The PDK used here is ASAP7 with modified .lib files: the timing, capacitance and power values were changed, while the .lef, .gds and wire RC files are unchanged. All results below are for the modified .lib, and differ from what the original PDK gives.

File: src/rtl/entropy_dispatch_ctrl.sv
// Dispatches checked-noise FIFO words to the seed and raw consumers.
// Handles warm-up discard, seed/raw arbitration and health-failure escalation.
module entropy_dispatch_ctrl #(
  parameter int DATA_W       = 256,
  parameter int WARMUP_WORDS = 4,
  parameter int FAIL_LIMIT   = 4,
  parameter int FAIL_CLEAR   = 16,
  parameter int STARVE_MAX   = 8
) (
  input  logic              clk,
  input  logic              rst,
  input  logic              fifo_empty,
  input  logic              good_entropy,
  input  logic              inter_fail,
  input  logic              perm_fail,
  input  logic [DATA_W-1:0] fifo_rdata,
  output logic              fifo_deque,
  input  logic              debug_mode,
  input  logic              seed_req,
  output logic              seed_ack,
  input  logic              raw_req,
  output logic              raw_ack,
  output logic [DATA_W-1:0] data_out,
  output logic              alarm,
  output logic              lockout,
  output logic [2:0]        fail_count,
  output logic [2:0]        state
);
  typedef enum logic [2:0] {
    IDLE = 3'd0, WARMUP = 3'd1, READY = 3'd2, ISSUE = 3'd3,
    ACK = 3'd4, ALARM = 3'd5, LOCKOUT = 3'd6
  } state_t;

  localparam int WW = $clog2(WARMUP_WORDS + 1);
  localparam int SW = $clog2(STARVE_MAX + 1);
  localparam int CW = $clog2(FAIL_CLEAR + 1);

  state_t            st, st_n;
  logic [WW-1:0]     warm_cnt, warm_n;
  logic [SW-1:0]     starve_cnt, starve_n;
  logic [CW-1:0]     succ_cnt, succ_n;
  logic [2:0]        fail_n, fail_inc;
  logic              grant_raw, grant_n;
  logic [DATA_W-1:0] data_n;
  logic              fail, avail, seed_elig, raw_elig, pick_raw;

  assign fail      = inter_fail | perm_fail;
  assign avail     = !fifo_empty && good_entropy;
  assign seed_elig = seed_req;
  assign raw_elig  = raw_req && debug_mode;
  assign fail_inc  = (fail_count == 3'd7) ? 3'd7 : fail_count + 3'd1;

  always_comb begin
    st_n       = st;
    warm_n     = warm_cnt;
    starve_n   = raw_elig ? starve_cnt : '0;
    succ_n     = succ_cnt;
    fail_n     = fail_count;
    grant_n    = grant_raw;
    data_n     = data_out;
    pick_raw   = 1'b0;
    fifo_deque = 1'b0;
    seed_ack   = 1'b0;
    raw_ack    = 1'b0;
    case (st)
      IDLE: st_n = WARMUP;
      WARMUP: if (avail) begin
        fifo_deque = 1'b1;
        warm_n     = warm_cnt + 1'b1;
        if (warm_cnt == WW'(WARMUP_WORDS - 1)) st_n = READY;
      end
      READY: if (avail && (seed_elig || raw_elig)) begin
        pick_raw = raw_elig && (!seed_elig || starve_cnt == SW'(STARVE_MAX));
        grant_n  = pick_raw;
        st_n     = ISSUE;
        if (pick_raw)      starve_n = '0;
        else if (raw_elig) starve_n = starve_cnt + 1'b1;
      end
      // Hold in ISSUE if the head vanished so an ack always follows a real pop.
      ISSUE: if (!fifo_empty) begin
        fifo_deque = 1'b1;
        data_n     = fifo_rdata;
        st_n       = ACK;
      end
      ACK: begin
        st_n     = READY;
        raw_ack  = grant_raw;
        seed_ack = !grant_raw;
        if (succ_cnt == CW'(FAIL_CLEAR - 1)) begin
          succ_n = '0;
          fail_n = '0;
        end else begin
          succ_n = succ_cnt + 1'b1;
        end
      end
      ALARM: if (!fail && good_entropy) begin
        st_n   = WARMUP;
        warm_n = '0;
      end
      LOCKOUT: ;
      default: st_n = IDLE;
    endcase

    // A new failure episode overrides everything; fails held in ALARM are one episode.
    if (fail && st != LOCKOUT && st != ALARM) begin
      seed_ack = 1'b0;
      raw_ack  = 1'b0;
      succ_n   = '0;
      fail_n   = fail_inc;
      st_n     = (fail_inc >= 3'(FAIL_LIMIT)) ? LOCKOUT : ALARM;
      if (st == WARMUP) begin
        fifo_deque = 1'b0;
        warm_n     = warm_cnt;
      end
      if (st == READY) starve_n = raw_elig ? starve_cnt : '0;
    end

    if (rst) begin
      fifo_deque = 1'b0;
      seed_ack   = 1'b0;
      raw_ack    = 1'b0;
    end
  end

  always_ff @(posedge clk) begin
    if (rst) begin
      st         <= IDLE;
      warm_cnt   <= '0;
      starve_cnt <= '0;
      succ_cnt   <= '0;
      fail_count <= '0;
      grant_raw  <= 1'b0;
      data_out   <= '0;
    end else begin
      st         <= st_n;
      warm_cnt   <= warm_n;
      starve_cnt <= starve_n;
      succ_cnt   <= succ_n;
      fail_count <= fail_n;
      grant_raw  <= grant_n;
      data_out   <= data_n;
    end
  end

  assign alarm   = (st == ALARM);
  assign lockout = (st == LOCKOUT);
  assign state   = st;
endmodule
File: config.mk
export PLATFORM = asap7
export DESIGN_NAME = entropy_dispatch_ctrl
export DESIGN_NICKNAME = d
export VERILOG_FILES = /design/src/rtl/entropy_dispatch_ctrl.sv
export SDC_FILE = /design/constraint.sdc
export NUM_CORES = 1
export LEC_CHECK = 0
export BC_NLDM_LIB_FILES = /design/modified/asap7sc7p5t_AO_RVT_FF_nldm_211120.lib /design/modified/asap7sc7p5t_INVBUF_RVT_FF_nldm_220122.lib /design/modified/asap7sc7p5t_OA_RVT_FF_nldm_211120.lib /design/modified/asap7sc7p5t_SIMPLE_RVT_FF_nldm_211120.lib /design/modified/asap7sc7p5t_SEQ_RVT_FF_nldm_220123.lib
export BUFFER_PORTS_ARGS = -buffer_cell BUFx3_ASAP7_75t_R
export CAP_MARGIN = 10
export CORE_UTILIZATION = 40
export CORNER = BC
export CTS_CLUSTER_SIZE = 30
export DETAILED_ROUTE_END_ITERATION = 16
export PLACE_DENSITY = 0.79
export SLEW_MARGIN = 20
export SYNTH_ARGS = -nofsm -noshare
export SYNTH_HDL_FRONTEND = slang
export SYNTH_SLANG_ARGS = --single-unit
File: constraint.sdc
# times in ps, capacitances in fF
create_clock -name clk -period 321 [get_ports clk]
set_clock_uncertainty 20 [all_clocks]
set_input_delay 80.25 -clock clk [delete_from_list [all_inputs] [get_ports clk]]
set_output_delay 80.25 -clock clk [all_outputs]
set_load 1 [all_outputs]
File: asap7_excerpts/config.mk
# Excerpt of asap7/config.mk
# The design's config.mk overrides what is set with ?=.
export DONT_USE_CELLS          = *x1p*_ASAP7* *xp*_ASAP7*
export DONT_USE_CELLS          += SDF* ICG*
export PLACE_DENSITY ?= 0.60
export MIN_ROUTING_LAYER       ?= M2
export MIN_CLK_ROUTING_LAYER   ?= M4
export MAX_ROUTING_LAYER       ?= M7
File: asap7_excerpts/tech.lef
# Excerpt of asap7/lef/asap7_tech_1x_201209.lef
LAYER M2
  TYPE ROUTING ;
  DIRECTION HORIZONTAL ;
  WIDTH 0.018 ;
  PITCH 0.045 0.036 ;
END M2
LAYER M3
  TYPE ROUTING ;
  DIRECTION VERTICAL ;
  PITCH 0.036 ;
  WIDTH 0.018 ;
END M3
LAYER M4
  TYPE ROUTING ;
  DIRECTION HORIZONTAL ;
  PITCH 0.048 ;
  WIDTH 0.024 ;
END M4
LAYER M5
  TYPE ROUTING ;
  DIRECTION VERTICAL ;
  PITCH 0.048 ;
  WIDTH 0.024 ;
END M5
LAYER M6
  TYPE ROUTING ;
  DIRECTION HORIZONTAL ;
  PITCH 0.064 ;
  WIDTH 0.032 ;
END M6
LAYER M7
  TYPE ROUTING ;
  DIRECTION VERTICAL ;
  PITCH 0.064 ;
  WIDTH 0.032 ;
  TYPE ROUTING ;
  DIRECTION VERTICAL ;
END M7
# Excerpt of asap7/lef/asap7sc7p5t_28_R_1x_220121a.lef
SITE asap7sc7p5t
  CLASS CORE ;
  SIZE 0.054 BY 0.270 ;
END asap7sc7p5t
File: asap7_excerpts/setRC.tcl
# Excerpt of asap7/setRC.tcl
# Resistance in kohm and capacitance in fF, per um of wire. Final timing uses extracted values instead.
set_layer_rc -layer M2 -resistance 4.62311E-02 -capacitance 1.84542E-01
set_layer_rc -layer M3 -resistance 3.63251E-02 -capacitance 1.53955E-01
set_layer_rc -layer M4 -resistance 2.03083E-02 -capacitance 1.89434E-01
set_layer_rc -layer M5 -resistance 1.93005E-02 -capacitance 1.71593E-01
set_layer_rc -layer M6 -resistance 1.18619E-02 -capacitance 1.76146E-01
set_layer_rc -layer M7 -resistance 1.25311E-02 -capacitance 1.47030E-01
set_wire_rc -signal -resistance 3.23151E-02 -capacitance 1.73323E-01
set_wire_rc -clock -resistance 5.13971E-02 -capacitance 1.44549E-01
File: asap7_excerpts/modified/cells.lib
/* modified .lib: these are not the original PDK's values */
/* An excerpt, not the whole library; the values are the modified ones that the flow read. Cells:
   for some kinds of gate, the type with the most total area after synthesis (run 1). It also covers
   part of the worst setup path after synthesis (run 1). Delay tables are given for some arcs of
   that path, cut to the rows and columns near its slews and loads. The other tables are samples,
   cut to their first index points. Units and nominal conditions, the same in each file, are given
   once. Everything else is left out. */
/* /design/modified/asap7sc7p5t_AO_RVT_FF_nldm_211120.lib (modified) */
library (asap7sc7p5t_AO_RVT_FF_nldm_211120) {
  delay_model : table_lookup;
  capacitive_load_unit (1,ff);
  leakage_power_unit : "1pW";
  time_unit : "1ps";
  voltage_unit : "1V";
  input_threshold_pct_fall : 50;
  input_threshold_pct_rise : 50;
  nom_voltage : 0.77;
  output_threshold_pct_fall : 50;
  output_threshold_pct_rise : 50;
  slew_lower_threshold_pct_fall : 10;
  slew_lower_threshold_pct_rise : 10;
  slew_upper_threshold_pct_fall : 90;
  slew_upper_threshold_pct_rise : 90;
  lu_table_template (delay_template_7x7_x1) {
    variable_1 : input_net_transition;
    variable_2 : total_output_net_capacitance;
  }
  cell (AO21x1_ASAP7_75t_R) {
    area : 0.08748;
    leakage_power () {
      value : 167.311;
    }
    pin (Y) {
      direction : output;
      function : "(A1 * A2) + (B)";
      max_capacitance : 46.08;
      timing () {
        related_pin : "A1";
        timing_sense : positive_unate;
        timing_type : combinational;
        cell_rise (delay_template_7x7_x1) {
          index_1 ("5, 10");
          index_2 ("0.72, 1.44, 2.88");
          values ( \
            "10.5827, 12.535, 16.0319", \
            "11.3363, 13.2917, 16.7839" \
          );
        }
      }
    }
    pin (A1) {
      direction : input;
      capacitance : 0.75021;
    }
    pin (A2) {
      direction : input;
      capacitance : 0.767349;
    }
    pin (B) {
      direction : input;
      capacitance : 0.7677;
    }
  }
}
/* /design/modified/asap7sc7p5t_INVBUF_RVT_FF_nldm_220122.lib (modified) */
library (asap7sc7p5t_INVBUF_RVT_FF_nldm_211120) {
  lu_table_template (delay_template_7x7_x1) {
    variable_1 : input_net_transition;
    variable_2 : total_output_net_capacitance;
  }
  cell (BUFx12f_ASAP7_75t_R) {
    area : 0.26244;
    leakage_power () {
      value : 840.195;
    }
    pin (Y) {
      direction : output;
      function : "A";
      max_capacitance : 368.64;
    }
    pin (A) {
      direction : input;
      capacitance : 2.31556;
    }
  }
  cell (BUFx2_ASAP7_75t_R) {
    area : 0.0729;
    pin (Y) {
      direction : output;
      function : "A";
      max_capacitance : 92.16;
      timing () {
        related_pin : "A";
        timing_sense : positive_unate;
        timing_type : combinational;
        cell_rise (delay_template_7x7_x1) {
          index_1 ("20, 40");
          index_2 ("2.88, 5.76");
          values ( \
            "23.8622, 28.8969", \
            "28.5163, 33.5676" \
          );
        }
        cell_fall (delay_template_7x7_x1) {
          index_1 ("5, 10");
          index_2 ("5.76, 11.52, 23.04");
          values ( \
            "23.8878, 32.4265, 48.9807", \
            "25.8685, 34.4046, 50.9771" \
          );
        }
      }
    }
    pin (A) {
      direction : input;
      capacitance : 0.513567;
    }
  }
  cell (INVx1_ASAP7_75t_R) {
    area : 0.04374;
    leakage_power () {
      value : 57.4045;
    }
    pin (Y) {
      direction : output;
      function : "!A";
      max_capacitance : 46.08;
      timing () {
        related_pin : "A";
        timing_sense : negative_unate;
        timing_type : combinational;
        cell_rise (delay_template_7x7_x1) {
          index_1 ("20, 40, 80");
          index_2 ("1.44, 2.88");
          values ( \
            "17.563, 24.4329", \
            "23.387, 32.5899", \
            "31.6011, 43.8687" \
          );
        }
      }
    }
    pin (A) {
      direction : input;
      capacitance : 0.635856;
    }
  }
}
/* /design/modified/asap7sc7p5t_OA_RVT_FF_nldm_211120.lib (modified) */
library (asap7sc7p5t_OA_RVT_FF_nldm_211120) {
  lu_table_template (delay_template_7x7_x1) {
    variable_1 : input_net_transition;
    variable_2 : total_output_net_capacitance;
  }
  power_lut_template (power_template_7x7_x1) {
    variable_1 : input_transition_time;
    variable_2 : total_output_net_capacitance;
  }
  cell (OA211x2_ASAP7_75t_R) {
    area : 0.11664;
    leakage_power () {
      value : 169.2;
    }
    pin (Y) {
      direction : output;
      function : "(A1 * B * C) + (A2 * B * C)";
      max_capacitance : 92.16;
      timing () {
        related_pin : "A1";
        timing_sense : positive_unate;
        timing_type : combinational;
        cell_rise (delay_template_7x7_x1) {
          index_1 ("5, 10, 20");
          index_2 ("1.44, 2.88, 5.76");
          values ( \
            "27.2962, 31.3633, 38.0807", \
            "29.298, 33.2302, 39.9798", \
            "33.1521, 37.1797, 43.904" \
          );
        }
      }
      internal_power () {
        related_pin : "C";
        when : "(!A1 * A2 * B)";
        rise_power (power_template_7x7_x1) {
          index_1 ("5, 10, 20");
          index_2 ("1.44, 2.88, 5.76");
          values ( \
            "0.442624, 0.454195, 0.472005", \
            "0.438519, 0.449699, 0.467662", \
            "0.433425, 0.442869, 0.448377" \
          );
        }
      }
    }
    pin (A1) {
      direction : input;
      capacitance : 0.595283;
    }
    pin (A2) {
      direction : input;
      capacitance : 0.627461;
    }
    pin (B) {
      direction : input;
      capacitance : 0.480719;
    }
    pin (C) {
      direction : input;
      capacitance : 0.491987;
    }
  }
}
/* /design/modified/asap7sc7p5t_SIMPLE_RVT_FF_nldm_211120.lib (modified) */
library (asap7sc7p5t_SIMPLE_RVT_FF_nldm_250407) {
  lu_table_template (delay_template_7x7) {
    variable_1 : input_net_transition;
    variable_2 : total_output_net_capacitance;
  }
  power_lut_template (power_template_7x7) {
    variable_1 : input_transition_time;
    variable_2 : total_output_net_capacitance;
  }
  cell (AND2x2_ASAP7_75t_R) {
    area : 0.08748;
    pin (Y) {
      direction : output;
      function : "(A * B)";
      max_capacitance : 92.16;
      timing () {
        related_pin : "A";
        timing_sense : positive_unate;
        timing_type : combinational;
        cell_rise (delay_template_7x7) {
          index_1 ("20, 40");
          index_2 ("1.44, 2.88, 5.76");
          values ( \
            "26.4246, 30.2567, 36.8492", \
            "30.2422, 34.15, 40.8596" \
          );
        }
      }
    }
    pin (A) {
      direction : input;
      capacitance : 0.650356;
    }
    pin (B) {
      direction : input;
      capacitance : 0.663563;
    }
  }
  cell (AND3x1_ASAP7_75t_R) {
    area : 0.08748;
    cell_leakage_power : 177.326;
    leakage_power () {
      value : 177.326;
    }
    pin (Y) {
      direction : output;
      function : "(A * B * C)";
      max_capacitance : 46.08;
      timing () {
        related_pin : "B";
        timing_sense : positive_unate;
        timing_type : combinational;
        cell_rise (delay_template_7x7) {
          index_1 ("20, 40, 80");
          index_2 ("0.72, 1.44, 2.88");
          values ( \
            "29.7605, 33.7299, 40.5126", \
            "33.8648, 37.9413, 44.8791", \
            "39.8734, 44.0308, 51.0308" \
          );
        }
      }
    }
    pin (A) {
      direction : input;
      capacitance : 0.75132;
    }
    pin (B) {
      direction : input;
      capacitance : 0.704314;
    }
    pin (C) {
      direction : input;
      capacitance : 0.74223;
    }
  }
  cell (NAND2x1_ASAP7_75t_R) {
    area : 0.08748;
    cell_leakage_power : 145.315;
    leakage_power () {
      value : 145.315;
    }
    pin (Y) {
      direction : output;
      function : "(!A) + (!B)";
      max_capacitance : 46.08;
      timing () {
        related_pin : "A";
        timing_sense : negative_unate;
        timing_type : combinational;
        cell_rise (delay_template_7x7) {
          index_1 ("5, 10, 20");
          index_2 ("0.72, 1.44");
          values ( \
            "10.9345, 13.7577", \
            "13.2455, 16.0856", \
            "17.335, 20.7142" \
          );
        }
      }
      internal_power () {
        related_pin : "B";
        rise_power (power_template_7x7) {
          index_1 ("5, 10, 20");
          index_2 ("0.72, 1.44, 2.88");
          values ( \
            "0.461006, 0.504028, 0.543393", \
            "0.420464, 0.457791, 0.501207", \
            "0.406132, 0.428462, 0.458419" \
          );
        }
      }
    }
    pin (A) {
      direction : input;
      capacitance : 1.06819;
    }
    pin (B) {
      direction : input;
      capacitance : 1.06974;
    }
  }
  cell (NOR2x1_ASAP7_75t_R) {
    area : 0.08748;
    cell_leakage_power : 123.857;
    leakage_power () {
      value : 123.857;
    }
    pin (Y) {
      direction : output;
      function : "(!A * !B)";
      max_capacitance : 46.08;
      timing () {
        related_pin : "A";
        timing_sense : negative_unate;
        timing_type : combinational;
        cell_rise (delay_template_7x7) {
          index_1 ("5, 10, 20");
          index_2 ("0.72, 1.44");
          values ( \
            "5.76612, 7.3715", \
            "6.80184, 8.45846", \
            "8.13618, 10.1113" \
          );
        }
      }
    }
    pin (A) {
      direction : input;
      capacitance : 1.01318;
    }
    pin (B) {
      direction : input;
      capacitance : 1.0269;
    }
  }
  cell (OR3x1_ASAP7_75t_R) {
    area : 0.08748;
    cell_leakage_power : 131.052;
    leakage_power () {
      value : 131.052;
    }
    pin (Y) {
      direction : output;
      function : "(A) + (B) + (C)";
      max_capacitance : 46.08;
      timing () {
        related_pin : "A";
        timing_sense : positive_unate;
        timing_type : combinational;
        cell_rise (delay_template_7x7) {
          index_1 ("5, 10, 20");
          index_2 ("0.72, 1.44, 2.88");
          values ( \
            "12.1823, 14.7206, 19.4783", \
            "13.8985, 16.44, 21.2068", \
            "16.2426, 18.8207, 23.6527" \
          );
        }
      }
    }
    pin (A) {
      direction : input;
      capacitance : 0.673306;
    }
    pin (B) {
      direction : input;
      capacitance : 0.631583;
    }
    pin (C) {
      direction : input;
      capacitance : 0.665656;
    }
  }
  cell (XOR2x2_ASAP7_75t_R) {
    area : 0.16038;
    cell_leakage_power : 465.274;
    leakage_power () {
      value : 465.274;
    }
    pin (Y) {
      direction : output;
      function : "(A * !B) + (!A * B)";
      max_capacitance : 92.16;
      timing () {
        related_pin : "A";
        timing_sense : non_unate;
        timing_type : combinational;
        cell_rise (delay_template_7x7) {
          index_1 ("5, 10");
          index_2 ("1.44, 2.88");
          values ( \
            "28.1651, 31.3172", \
            "29.9542, 33.1114" \
          );
        }
      }
    }
    pin (A) {
      direction : input;
      capacitance : 1.13524;
    }
    pin (B) {
      direction : input;
      capacitance : 1.23318;
    }
  }
}
/* /design/modified/asap7sc7p5t_SEQ_RVT_FF_nldm_220123.lib (modified) */
library (asap7sc7p5t_SEQ_RVT_FF_nldm_220123) {
  lu_table_template (delay_template_7x7) {
    variable_1 : input_net_transition;
    variable_2 : total_output_net_capacitance;
  }
  power_lut_template (passive_power_template_7x1) {
    variable_1 : input_transition_time;
  }
  cell (DFFHQNx1_ASAP7_75t_R) {
    area : 0.2916;
    leakage_power () {
      value : 218.512;
    }
    pin (QN) {
      direction : output;
      function : "IQN";
      max_capacitance : 46.08;
      timing () {
        related_pin : "CLK";
        timing_sense : non_unate;
        timing_type : rising_edge;
        cell_rise (delay_template_7x7) {
          index_1 ("5, 10, 20");
          index_2 ("0.72, 1.44");
          values ( \
            "32.0672, 35.2319", \
            "33.5614, 36.6883", \
            "35.9971, 39.1638" \
          );
        }
      }
    }
    pin (CLK) {
      direction : input;
      capacitance : 0.480249;
      internal_power () {
        when : "(!D * !QN)";
        fall_power (passive_power_template_7x1) {
          index_1 ("5, 10, 20");
          values ( \
            "1.05841, 1.04987, 1.04226" \
          );
        }
      }
    }
    pin (D) {
      direction : input;
      capacitance : 0.571642;
    }
    ff (IQN,IQNN) {
      clocked_on : "CLK";
      next_state : "!D";
    }
  }
}
The following results are with the modified .lib, not the original.
Yosys cells after proc, flatten, opt, wreduce, memory -nomap -nowiden
Cells that the tools add are included.
Word-level totals
  bits in registers: 275
  output and inout port bits: 267
  input port bits: 265
Cells by class
  equality and inequality tests: 19
  reductions and logical operators: 21
  bitwise operators: 2
  multiplexer cells: 37
  order comparisons: 1
  add/subtract/negate cells: 4
Operator list (count)
  3-bit two-way mux: 14
  4-bit two-way mux: 7
  3-bit case mux with 7 select lines: 1
  3-bit inequality test (second input constant): 6
  3-bit == test (second input constant): 4
  1-bit two-way mux: 11
  3-bit by 2-bit == test with 1-bit output (second input constant): 3
  1-bit logical AND: 7
  3-bit by 1-bit adder with 3-bit output (second input constant): 2
  3-bit case mux with 2 select lines: 1
  2-bit AND reduction: 3
  6-bit AND reduction: 1
  5-bit by 1-bit adder with 5-bit output (second input constant): 1
  5-bit by 4-bit == test with 1-bit output (second input constant): 1
  5-bit two-way mux: 1
  4-bit by 1-bit adder with 4-bit output (second input constant): 1
  4-bit == test (second input constant): 1
  1-bit logical NOT: 4
  2-bit nonzero test: 2
  3-bit by 1-bit == test with 1-bit output (second input constant): 1
  3-bit >= comparator (second input constant): 1
  3-bit logical NOT: 1
  3-bit by 1-bit inequality test with 1-bit output (second input constant): 1
  1-bit logical OR: 2
  other kinds (7): 7

Longest topological paths before layout
Gate-level depths: netlist (run 1).
  depth in word-level cells: 8
  gate-level depth with buffers: 8

Least setup slack after synthesis (run 1)
Ideal clock, no wire load.
  path type: input to output
  from: in rst
  to: out raw_ack
  arrival: 229.9 ps
  path slack: -9.2 ps
  required time: 220.8 ps
  cell stages on the path: 5
  cell sequence: BUFx2 > INVx1 > BUFx2 > AND2x2 > AND3x1
Between the ends
  cells in the longest elaborated chain, start to end: 1
Ends and longest elaborated chain
  from (decl): line 11  | input logic rst,
  1-bit two-way mux: line 118  | if (rst) begin
  to (decl): line 22  | output logic raw_ack,
No other way between the ends.

Worst setup path after layout (run 1)
  from: reg st[1], in the netlist state[1]
  to: out seed_ack
Between the ends
  cells in the longest elaborated chain, start to end: 5
  elaborated cells between the ends (all ways): 8
Ends and longest elaborated chain
  from (decl): line 38  | state_t st, st_n;
  from (signal assigned): line 135  | st <= st_n;
  3-bit inequality test: line 105  | if (fail && st != LOCKOUT && st != ALARM) begin
  1-bit logical AND (2 in series): line 105
  1-bit two-way mux *: line 105
  1-bit two-way mux *: line 118
  to (decl): line 20  | output logic seed_ack,
Mark *: on every way between the ends. The rest lies on a longest branch, timed or not.

Cells and area after synthesis (run 1), for the excerpt's cell types
Cells by type
  DFFHQNx1: count 275, total area 80.190 sq um
  OA211x2: count 262, total area 30.560 sq um
  NAND2x1: count 269, total area 23.532 sq um
  INVx1: count 274, total area 11.985 sq um
  BUFx12f: count 22, total area 5.774 sq um
  BUFx2: count 31, total area 2.260 sq um
  AND3x1: count 14, total area 1.225 sq um
  OR3x1: count 12, total area 1.050 sq um
  AO21x1: count 11, total area 0.962 sq um
  AND2x2: count 6, total area 0.525 sq um
  NOR2x1: count 6, total area 0.525 sq um
  XOR2x2: count 1, total area 0.160 sq um
  other types (19): count 79, total area 8.194 sq um
  total: count 1262, total area 166.941 sq um

Slew, load and delay along the worst setup path after synthesis (run 1)
Ideal clock, no wire load.
Launch
  path type: input to output
  arrival at the input port: 80.2 ps
Arc by arc
  BUFx2: pins A -> Y, edge in and out fall -> fall, input slew 0.0 ps, fanout 10, load capacitance 8.04 fF, cell delay 25.3 ps, arrival at the output 105.5 ps
  INVx1: pins A -> Y, edge in and out fall -> rise, input slew 28.0 ps, fanout 4, load capacitance 2.29 fF, cell delay 24.5 ps, arrival at the output 130.0 ps
  BUFx2: pins A -> Y, edge in and out rise -> rise, input slew 30.8 ps, fanout 10, load capacitance 5.27 fF, cell delay 30.6 ps, arrival at the output 160.6 ps
  AND2x2: pins A -> Y, edge in and out rise -> rise, input slew 23.5 ps, fanout 7, load capacitance 5.11 fF, cell delay 36.1 ps, arrival at the output 196.7 ps
  AND3x1: pins B -> Y, edge in and out rise -> rise, input slew 29.3 ps, fanout 1, load capacitance 1.00 fF, cell delay 33.2 ps, arrival at the output 229.9 ps
End of the path
  arrival: 229.9 ps
  required time: 220.8 ps
  path slack: -9.2 ps

The following results are with the modified .lib, not the original.
==> results.cfg, run 1 <==
[cts]
cts_num_sinks = 275
cts-htree-levels = 2
cts_made_buffers = 36
cts.path.max_buffers = 3
root_buffer = BUFx4
tritoncts = built
insertion_delay_ps = 89
path_clk_slew_ps = 13

[grt]
grt_max_degree = 63
gr-total-overflow = 0
busiest_layer = M2
grt_pass1_vias = 14200
grt_use_total_pct = 10.8
m2_usage_pct = 22.3
grt_pass1_wl_mm = 7.13
m4_usage_pct = 4.09
globalRoutem3Util_pct = 21.7

[final_layout]
antenna_cells = 0
area_growth_pct = 43.8
final_cell_mix = 558 x BUFx3, 275 x DFFHQNx1, 272 x INVx1, 270 x BUFx2, 269 x NAND2x1
fill_cells = 1669
post-route-util_pct = 58.2
final_common_cell = BUFx3
finalNetCount = 2313
drive_gt1_share_pct = 57.5

[timing]
hold_viol_final = 0
drv_slew = 0
min_period_ps = 350
worstMarginPinSlew_ps = 92.3
post-route-period-util_pct = 109
fmax_ghz = 2.85
fin_ws_ps = -29.4
relSlewSlack_pct = 71.2
rsz0062_at_grt = yes
setup_viol = 5
fin_worst_hold_slack_ps = 14.7

[power]
power.internal_mw = 3.87
p_clk_share_pct = 25.8
pwr-share-comb_pct = 26.5
switching_share_pct = 20.0
power_switching_mw = 0.966
leakagePower_nw = 270
ir_drop_mv = 6.79
p_seq_share_pct = 47.6
p_per_area_nw_per_um2 = 20200

[critical_path]
critical_path.max_stage_delay_ps = 41
critical_path.cell_chain = XOR2x2, AO21x2, AND2x4, AND3x1, BUFx3
cp-start-kind = flip-flop
crit_family = simple AND/OR/NAND/NOR gates
critPathMaxFanout = 3
crit_path_end_kind = output port
arrival_ps = 250
cpMaxStageDelayCell = DFFHQNx1
path_buf_inv = 1
cp.required_ps = 221
path_class = flip-flop to output port

[route]
drtPass1Iterations = 5
wl_per_cell_um = 2.08
vias = 14300
drc = 0
dr.first_iter.drc_count = 342
vias_per_cell = 6.43
postRouteAntennaNets = 0
wirelength_mm = 4.61

[floorplanning]
rows = 75
die_h_um = 22.4
pin_count = 532
start_util_pct = 40.5
die_w_um = 22.4
coreArea_um2 = 412
dieArea_um2 = 503

[place]
hpwl_mm = 3.27
gp_congestion = 0.573
portBuffers = 531

[synthesis]
syn-num-nets = 1527
ys.warnings.count = 1
synth.distinct_cells = 31
ys.flop_type = DFFHQNx1
synth_top_area_share_pct = 48.0
synth_top_area_cell = DFFHQNx1
synthCells = 1262
synth_area_um2 = 167
ys_async_sr_fraction_pct = 0
yosysSeqAreaShare_pct = 48.0
syn_avg_cell_area_um2 = 0.132
ys_ff_latch = 275
synthTopCellsByArea = DFFHQNx1 48%, OA211x2 18%, NAND2x1 14%

[flow_run]
maxCapViolations = 0

[worst_hold_path]
min_path_type = primary input to flip-flop

[outcome]
violations = setup timing
outcome = finished, violations left
[stage by stage]
stage	total power, mW	setup TNS (ps)	cells	area, um2	setup slack, ps
3_3_place_gp	3.50	0	1897	212	14.3
3_5_place_dp	3.52	0	1897	212	11.3
6_report	4.84	-109	2223	240	-29.4
2_1_floorplan	3.15	0	1262	167	6.87
4_1_cts	4.84	-137	2222	240	-34.2
5_1_grt	4.94	-171	2223	240	-40.9
[worst register-to-register path, delay by kind of cell (launching register included)]
kind / cells / stage delay (ps)
AND/OR/NAND/NOR: 3 / 124
buffers and inverters: 2 / 74
flip-flops: 1 / 39
AO/OA/AOI/OAI: 1 / 33
[area by class of cell]
cell class	count	area [um2]	share of cell area, %
sequential	275	80.2	33.4
timing repair buffer	839	71.6	29.8
multi-input combinational	619	63.1	26.3
inverter	277	12.3	5.13
clock buffer	59	8.11	3.38
tap	150	4.37	1.82
clock inverter	4	0.335	0.140
[cell usage after synthesis, types with 4 or more instances]
cell type and n:
AND3x1 14, OAI21x1 4, OR2x2 9, OR3x1 12, NAND2x1 269, DFFHQNx1 275, AOI21x1 4, BUFx2 31
BUFx6f 4, OA211x2 262, OR5x1 4, AO21x1 11, INVx1 274, AND2x2 6, BUFx12f 22, NOR2x1 6
BUFx3 31
[sequential cells by signal, indices dropped and copies added (netlist names)]
register,cells
grant_raw,1
fail_count,3
starve_cnt,4
warm_cnt,3
data_out,256
succ_cnt,5
state,3
[final timing paths]
| kind | from | end | slack [ps] | cells after the start |
|---|---|---|---|---|
| max | state[1] | seed_ack | -29 | 5 |
| min | rst | state[2] | 15 | 4 |
| max reg2reg | state[0] | data_out[44] | 21 | 6 |
| min reg2reg | fail_count[2] | fail_count[2] | 25 | 2 |
[cells by family (layout without fill, tap and decap cells)]
logic type | Yosys count | count (layout) | synth area share [%]
buf+inv | 368 | 1179 | 14.3
simple gates | 327 | 327 | 17.3
compound gates | 291 | 291 | 20.3
flops | 275 | 275 | 48.0
xor+xnor | 1 | 1 | 0.0961
[layer usage]
layer / part of all wire, % / vias up / wire (um)
M3: 47 / 1062 / 2190
M1: - / 5629 / -
M7: 0 / - / 0
M4: 11 / 393 / 501
M5: 7.8 / 2 / 360
M6: 0 / 0 / 0
M2: 34 / 7201 / 1560
[repair_timing]
item | 4_1_cts | 5_1_grt
setup endpoints to repair | 5 | 5
hold buffers | 256 | 1
setup buffers | 6 | 0
resized for setup | 6 | 4
pin swaps | 4 | 0
endpoints found under the hold margin | 256 | 1
[power by group through the flow]
stage / registers (mW) / logic (mW) / clock network (mW)
final: 2.30 / 1.28 / 1.25
after global routing: 2.31 / 1.32 / 1.31
after CTS: 2.30 / 1.27 / 1.26
after detailed placement: 2.37 / 1.15 / 0
after global placement: 2.37 / 1.14 / 0
after floorplan: 2.35 / 0.793 / 0
No activity file was read; power rests on OpenSTA's default activity.
==> run 2: changes to the inputs <==
- CORE_ASPECT_RATIO: default -> 1.25
The following results are with the modified .lib, not the original.
==> results.cfg, run 2 (synthesized netlist as in run 1, its figures left out) <==
[floorplanning]
die_h_um = 24.8
start_util_pct = 40.4
pin_count = 532
rows = 84
dieArea_um2 = 504
die_w_um = 20.3
coreArea_um2 = 413

[power]
ir_drop_mv = 5.67
p_per_area_nw_per_um2 = 20900
pwr-share-comb_pct = 26.4
leakagePower_nw = 245
p_seq_share_pct = 50.2
power_switching_mw = 0.924
p_clk_share_pct = 23.4
switching_share_pct = 20.2
power.internal_mw = 3.65

[outcome]
violations = setup timing
outcome = finished, violations left

[critical_path]
critPathLaunch = state[1]
cp.required_ps = 221
reg2reg_depth = 7
critical_path.max_stage_delay_ps = 42
r2r_start = state[0]
cp-start-kind = flip-flop
arrival_ps = 241
path_buf_inv = 1
reg2reg_slack_ps = 5
critPathMaxFanout = 3
path_class = flip-flop to output port
crit_path_end_kind = output port
rr_endpoint = data_out[187]
crit_family = simple AND/OR/NAND/NOR gates
cpMaxStageDelayCell = DFFHQNx1
critical_path.cell_chain = XOR2x2, AO21x2, AND2x4, AND3x1, BUFx3

[place]
dpl-instance-area_um2 = 210
hpwl_mm = 3.16
dpl.cell_count = 1898
gp_congestion = 0.575
portBuffers = 531

[timing]
hold_viol_final = 0
relSlewSlack_pct = 22.3
fmax_ghz = 2.93
rsz0062_at_grt = yes
drv_slew = 0
setup_tns_ps = -44.6
min_period_ps = 341
worstMarginPinSlew_ps = 249
post-route-period-util_pct = 106
setup_viol = 5
fin_ws_ps = -20.1

[final_layout]
largest_reg_flops = 256
finalNonFillerCells = 1942
post-route-util_pct = 53.0
final_common_cell = BUFx3
antenna_cells = 0
regMostFlops = data_out
final_cell_mix = 560 x BUFx3, 275 x DFFHQNx1, 272 x INVx1, 268 x NAND2x1, 262 x OA211x2
drive_gt1_share_pct = 50.5
area_growth_pct = 31.0
top_regs = data_out (256), succ_cnt (5), starve_cnt (4)
finalInstanceArea_um2 = 219
finalNetCount = 2029

[route]
vias_per_cell = 6.51
vias = 12600
wl_m4_um = 576
drtPass1Iterations = 4
postRouteAntennaNets = 0
wirelength_mm = 4.16
dr.first_iter.drc_count = 447
drc = 0
wl_per_cell_um = 2.14
drt-m2-wl_mm = 1.42
wl_m3_mm = 1.80

[worst_hold_path]
min-delay-start = fifo_rdata[103]
whs_path_depth = 2
min_to = data_out[103]
min_path_type = primary input to flip-flop

[cts]
path_clk_slew_ps = 17
cts_num_sinks = 275
tritoncts = built
root_buffer = BUFx8
insertion_delay_ps = 78
hold_buffers = 0
cts-htree-levels = 1
cts.path.max_buffers = 3
cts_made_buffers = 16

[grt]
grt_pass1_vias = 12000
grt_max_degree = 85
grt_pass1_wl_mm = 6.26
grt_use_total_pct = 9.51
gr-total-overflow = 0

[flow_run]
maxCapViolations = 0
## run 2: final cells by class
type / instances / area, um2
repair buffers: 575 / 51.6
clock buffers: 22 / 5.55
inverters: 277 / 12.3
flip-flops and latches: 275 / 80.2
well taps: 168 / 4.90
multi-input cells: 619 / 63.2
fillers: 1961 / 194
clock inverters: 6 / 0.875
## run 2: worst max-delay path by stage
stage,endpoint,slack [ps],cells past startpoint
floorplan,raw_ack,7,5
global placement,data_out[63],4,6
detailed placement,data_out[49],-0.05,6
CTS,seed_ack,-21,5
global route,seed_ack,-27,5
finish,seed_ack,-20,5
## run 2: per-stage QoR
stage	hold slack, ps	power (mW)	worst slack [ps]
5_1_grt	5.37	4.66	-27.5
4_1_cts	5.94	4.57	-21.1
3_3_place_gp	24.0	3.48	3.91
2_1_floorplan	23.4	3.15	6.87
3_5_place_dp	24.4	3.49	-0.0507
6_report	8.41	4.57	-20.1
## run 2: timing repair
action	in CTS	in global routing
pin swaps	4	3
setup buffers	11	5
setup endpoints to repair	4	16
resized for setup	11	5
## run 2: routing by layer
metal  up-vias  GRT usage [%]  part of all wire (%)
M7           -              0                     0
M6           0              0                 0.024
M5           2           5.07                   8.9
M4         323           4.85                    14
M3         953           17.6                    43
M2        6325           19.5                    34
M1        5046              -                     -
## run 2: power groups by stage
stage / combinational (mW) / clock [mW] / sequential (mW)
finish: 1.21 / 1.07 / 2.30
global route: 1.25 / 1.11 / 2.30
CTS: 1.19 / 1.08 / 2.30
detailed placement: 1.13 / 0 / 2.37
global placement: 1.12 / 0 / 2.37
floorplan: 0.793 / 0 / 2.35
==> run 3: changes to the inputs <==
- CORE_UTILIZATION: 40 -> 35
- PLACE_DENSITY: 0.79 -> 0.73
The following results are with the modified .lib, not the original.
==> results.cfg, run 3 (synthesized netlist as in run 1, its figures left out) <==
[final_layout]
final_common_cell = BUFx3
regMostFlops = data_out
drive_gt1_share_pct = 50.4
finalNetCount = 2030
top_regs = data_out (256), succ_cnt (5), starve_cnt (4)
finalNonFillerCells = 1955
largest_reg_flops = 256
final_cell_mix = 556 x BUFx3, 274 x DFFHQNx1, 272 x INVx1, 269 x NAND2x1, 262 x OA211x2
area_growth_pct = 31.1
finalInstanceArea_um2 = 219
antenna_cells = 0

[route]
dr.first_iter.drc_count = 249
wl_m3_mm = 1.81
drtPass1Iterations = 4
wirelength_mm = 4.23
vias_per_cell = 6.44
wl_per_cell_um = 2.16
postRouteAntennaNets = 0
vias = 12600
drt-m2-wl_mm = 1.44
drc = 0
wl_m4_um = 604

[timing]
drv_slew = 0
post-route-period-util_pct = 107
hold_viol_final = 0
fin_ws_ps = -22.4
worstMarginPinSlew_ps = 113
setup_viol = 5
fmax_ghz = 2.91
fin_worst_hold_slack_ps = 8.68
rsz0062_at_grt = yes
relSlewSlack_pct = 64.7
min_period_ps = 343

[critical_path]
reg2reg_slack_ps = 37
cp-start-kind = flip-flop
critPathMaxFanout = 3
r2r_start = state[0]
crit_end = raw_ack
rr_endpoint = data_out[30]
reg2reg_depth = 6
arrival_ps = 243
critPathLaunch = state[1]
path_class = flip-flop to output port
crit_path_end_kind = output port
cp.required_ps = 221

[place]
portBuffers = 531
hpwl_mm = 3.31
dpl.cell_count = 1922
dpl-instance-area_um2 = 212
gp_congestion = 0.578

[power]
leakagePower_nw = 247
ir_drop_mv = 5.97
p_per_area_nw_per_um2 = 20700
power_mw = 4.54

[floorplanning]
dieArea_um2 = 569
rows = 90
start_util_pct = 35.2
pin_count = 532
die_w_um = 21.5
die_h_um = 26.4
coreArea_um2 = 474

[grt]
grt_pass1_vias = 12200
grt_max_degree = 74
grt_pass1_wl_mm = 6.44
gr-total-overflow = 0
grt_use_total_pct = 8.62

[flow_run]
maxCapViolations = 0

[cts]
insertion_delay_ps = 78
cts_made_buffers = 16
hold_buffers = 0
cts_num_sinks = 275
path_clk_slew_ps = 18
tritoncts = built
root_buffer = BUFx8
cts-htree-levels = 1
cts.path.max_buffers = 3

[outcome]
violations = setup timing
outcome = finished, violations left

[worst_hold_path]
min_path_type = primary input to flip-flop
## run 3: final cells by class
cell class / instances / area (um2)
clock buffers: 25 / 5.73
clock inverters: 3 / 0.496
fillers: 2247 / 255
inverters: 277 / 12.3
multi-input cells: 619 / 63.0
flip-flops and latches: 275 / 80.2
well taps: 180 / 5.25
repair buffers: 576 / 51.8
## run 3: routing by layer
metal | global-route usage (%) | vias to the layer above | part of all wire [%]
M7 | 0 | - | 0
M6 | 0 | 0 | 0
M2 | 17.8 | 6307 | 34
M4 | 4.40 | 317 | 14
M3 | 15.9 | 907 | 43
M1 | - | 5048 | -
M5 | 4.50 | 2 | 8.8
## run 3: report_power, final
group	switching [mW]	total (mW)	internal (mW)	leakage [nW]
registers	0.0905	2.30	2.21	65.7
clock network	0.432	1.07	0.641	9.33
logic	0.391	1.17	0.778	172
total	0.913	4.54	3.63	247
## run 3: critical path, stage by stage, from the launching register on
cell and delay, ps:
DFFHQNx1 42, XOR2x2 35, AO21x1 15, AND2x4 24, AND3x1 29, BUFx3 18
## run 3: worst min-delay path by stage
stage / from / cells past startpoint / to / slack [ps]
global placement: fail_count[2] / 2 / fail_count[2] / 24
global route: fifo_rdata[162] / 2 / data_out[162] / 2
detailed placement: fail_count[2] / 2 / fail_count[2] / 25
CTS: fifo_rdata[147] / 2 / data_out[147] / 4
floorplan: fail_count[2] / 2 / fail_count[2] / 23
finish: fifo_rdata[147] / 2 / data_out[147] / 9
## run 3: metrics by stage
stage	setup WS, ps	util [%]	setup TNS (ps)
floorplan	6.87	-	0
global placement	16.1	44.8	0
detailed placement	13.2	44.8	0
CTS	-25.6	46.2	-91.7
global route	-30.4	46.2	-125
finish	-22.4	46.2	-77.2
## run 3: what timing repair did
action / in CTS / in global routing
setup buffers: 5 / 0
endpoints found under the setup margin: 5 / 5
gates resized for setup: 6 / 0
pin swaps: 3 / 1
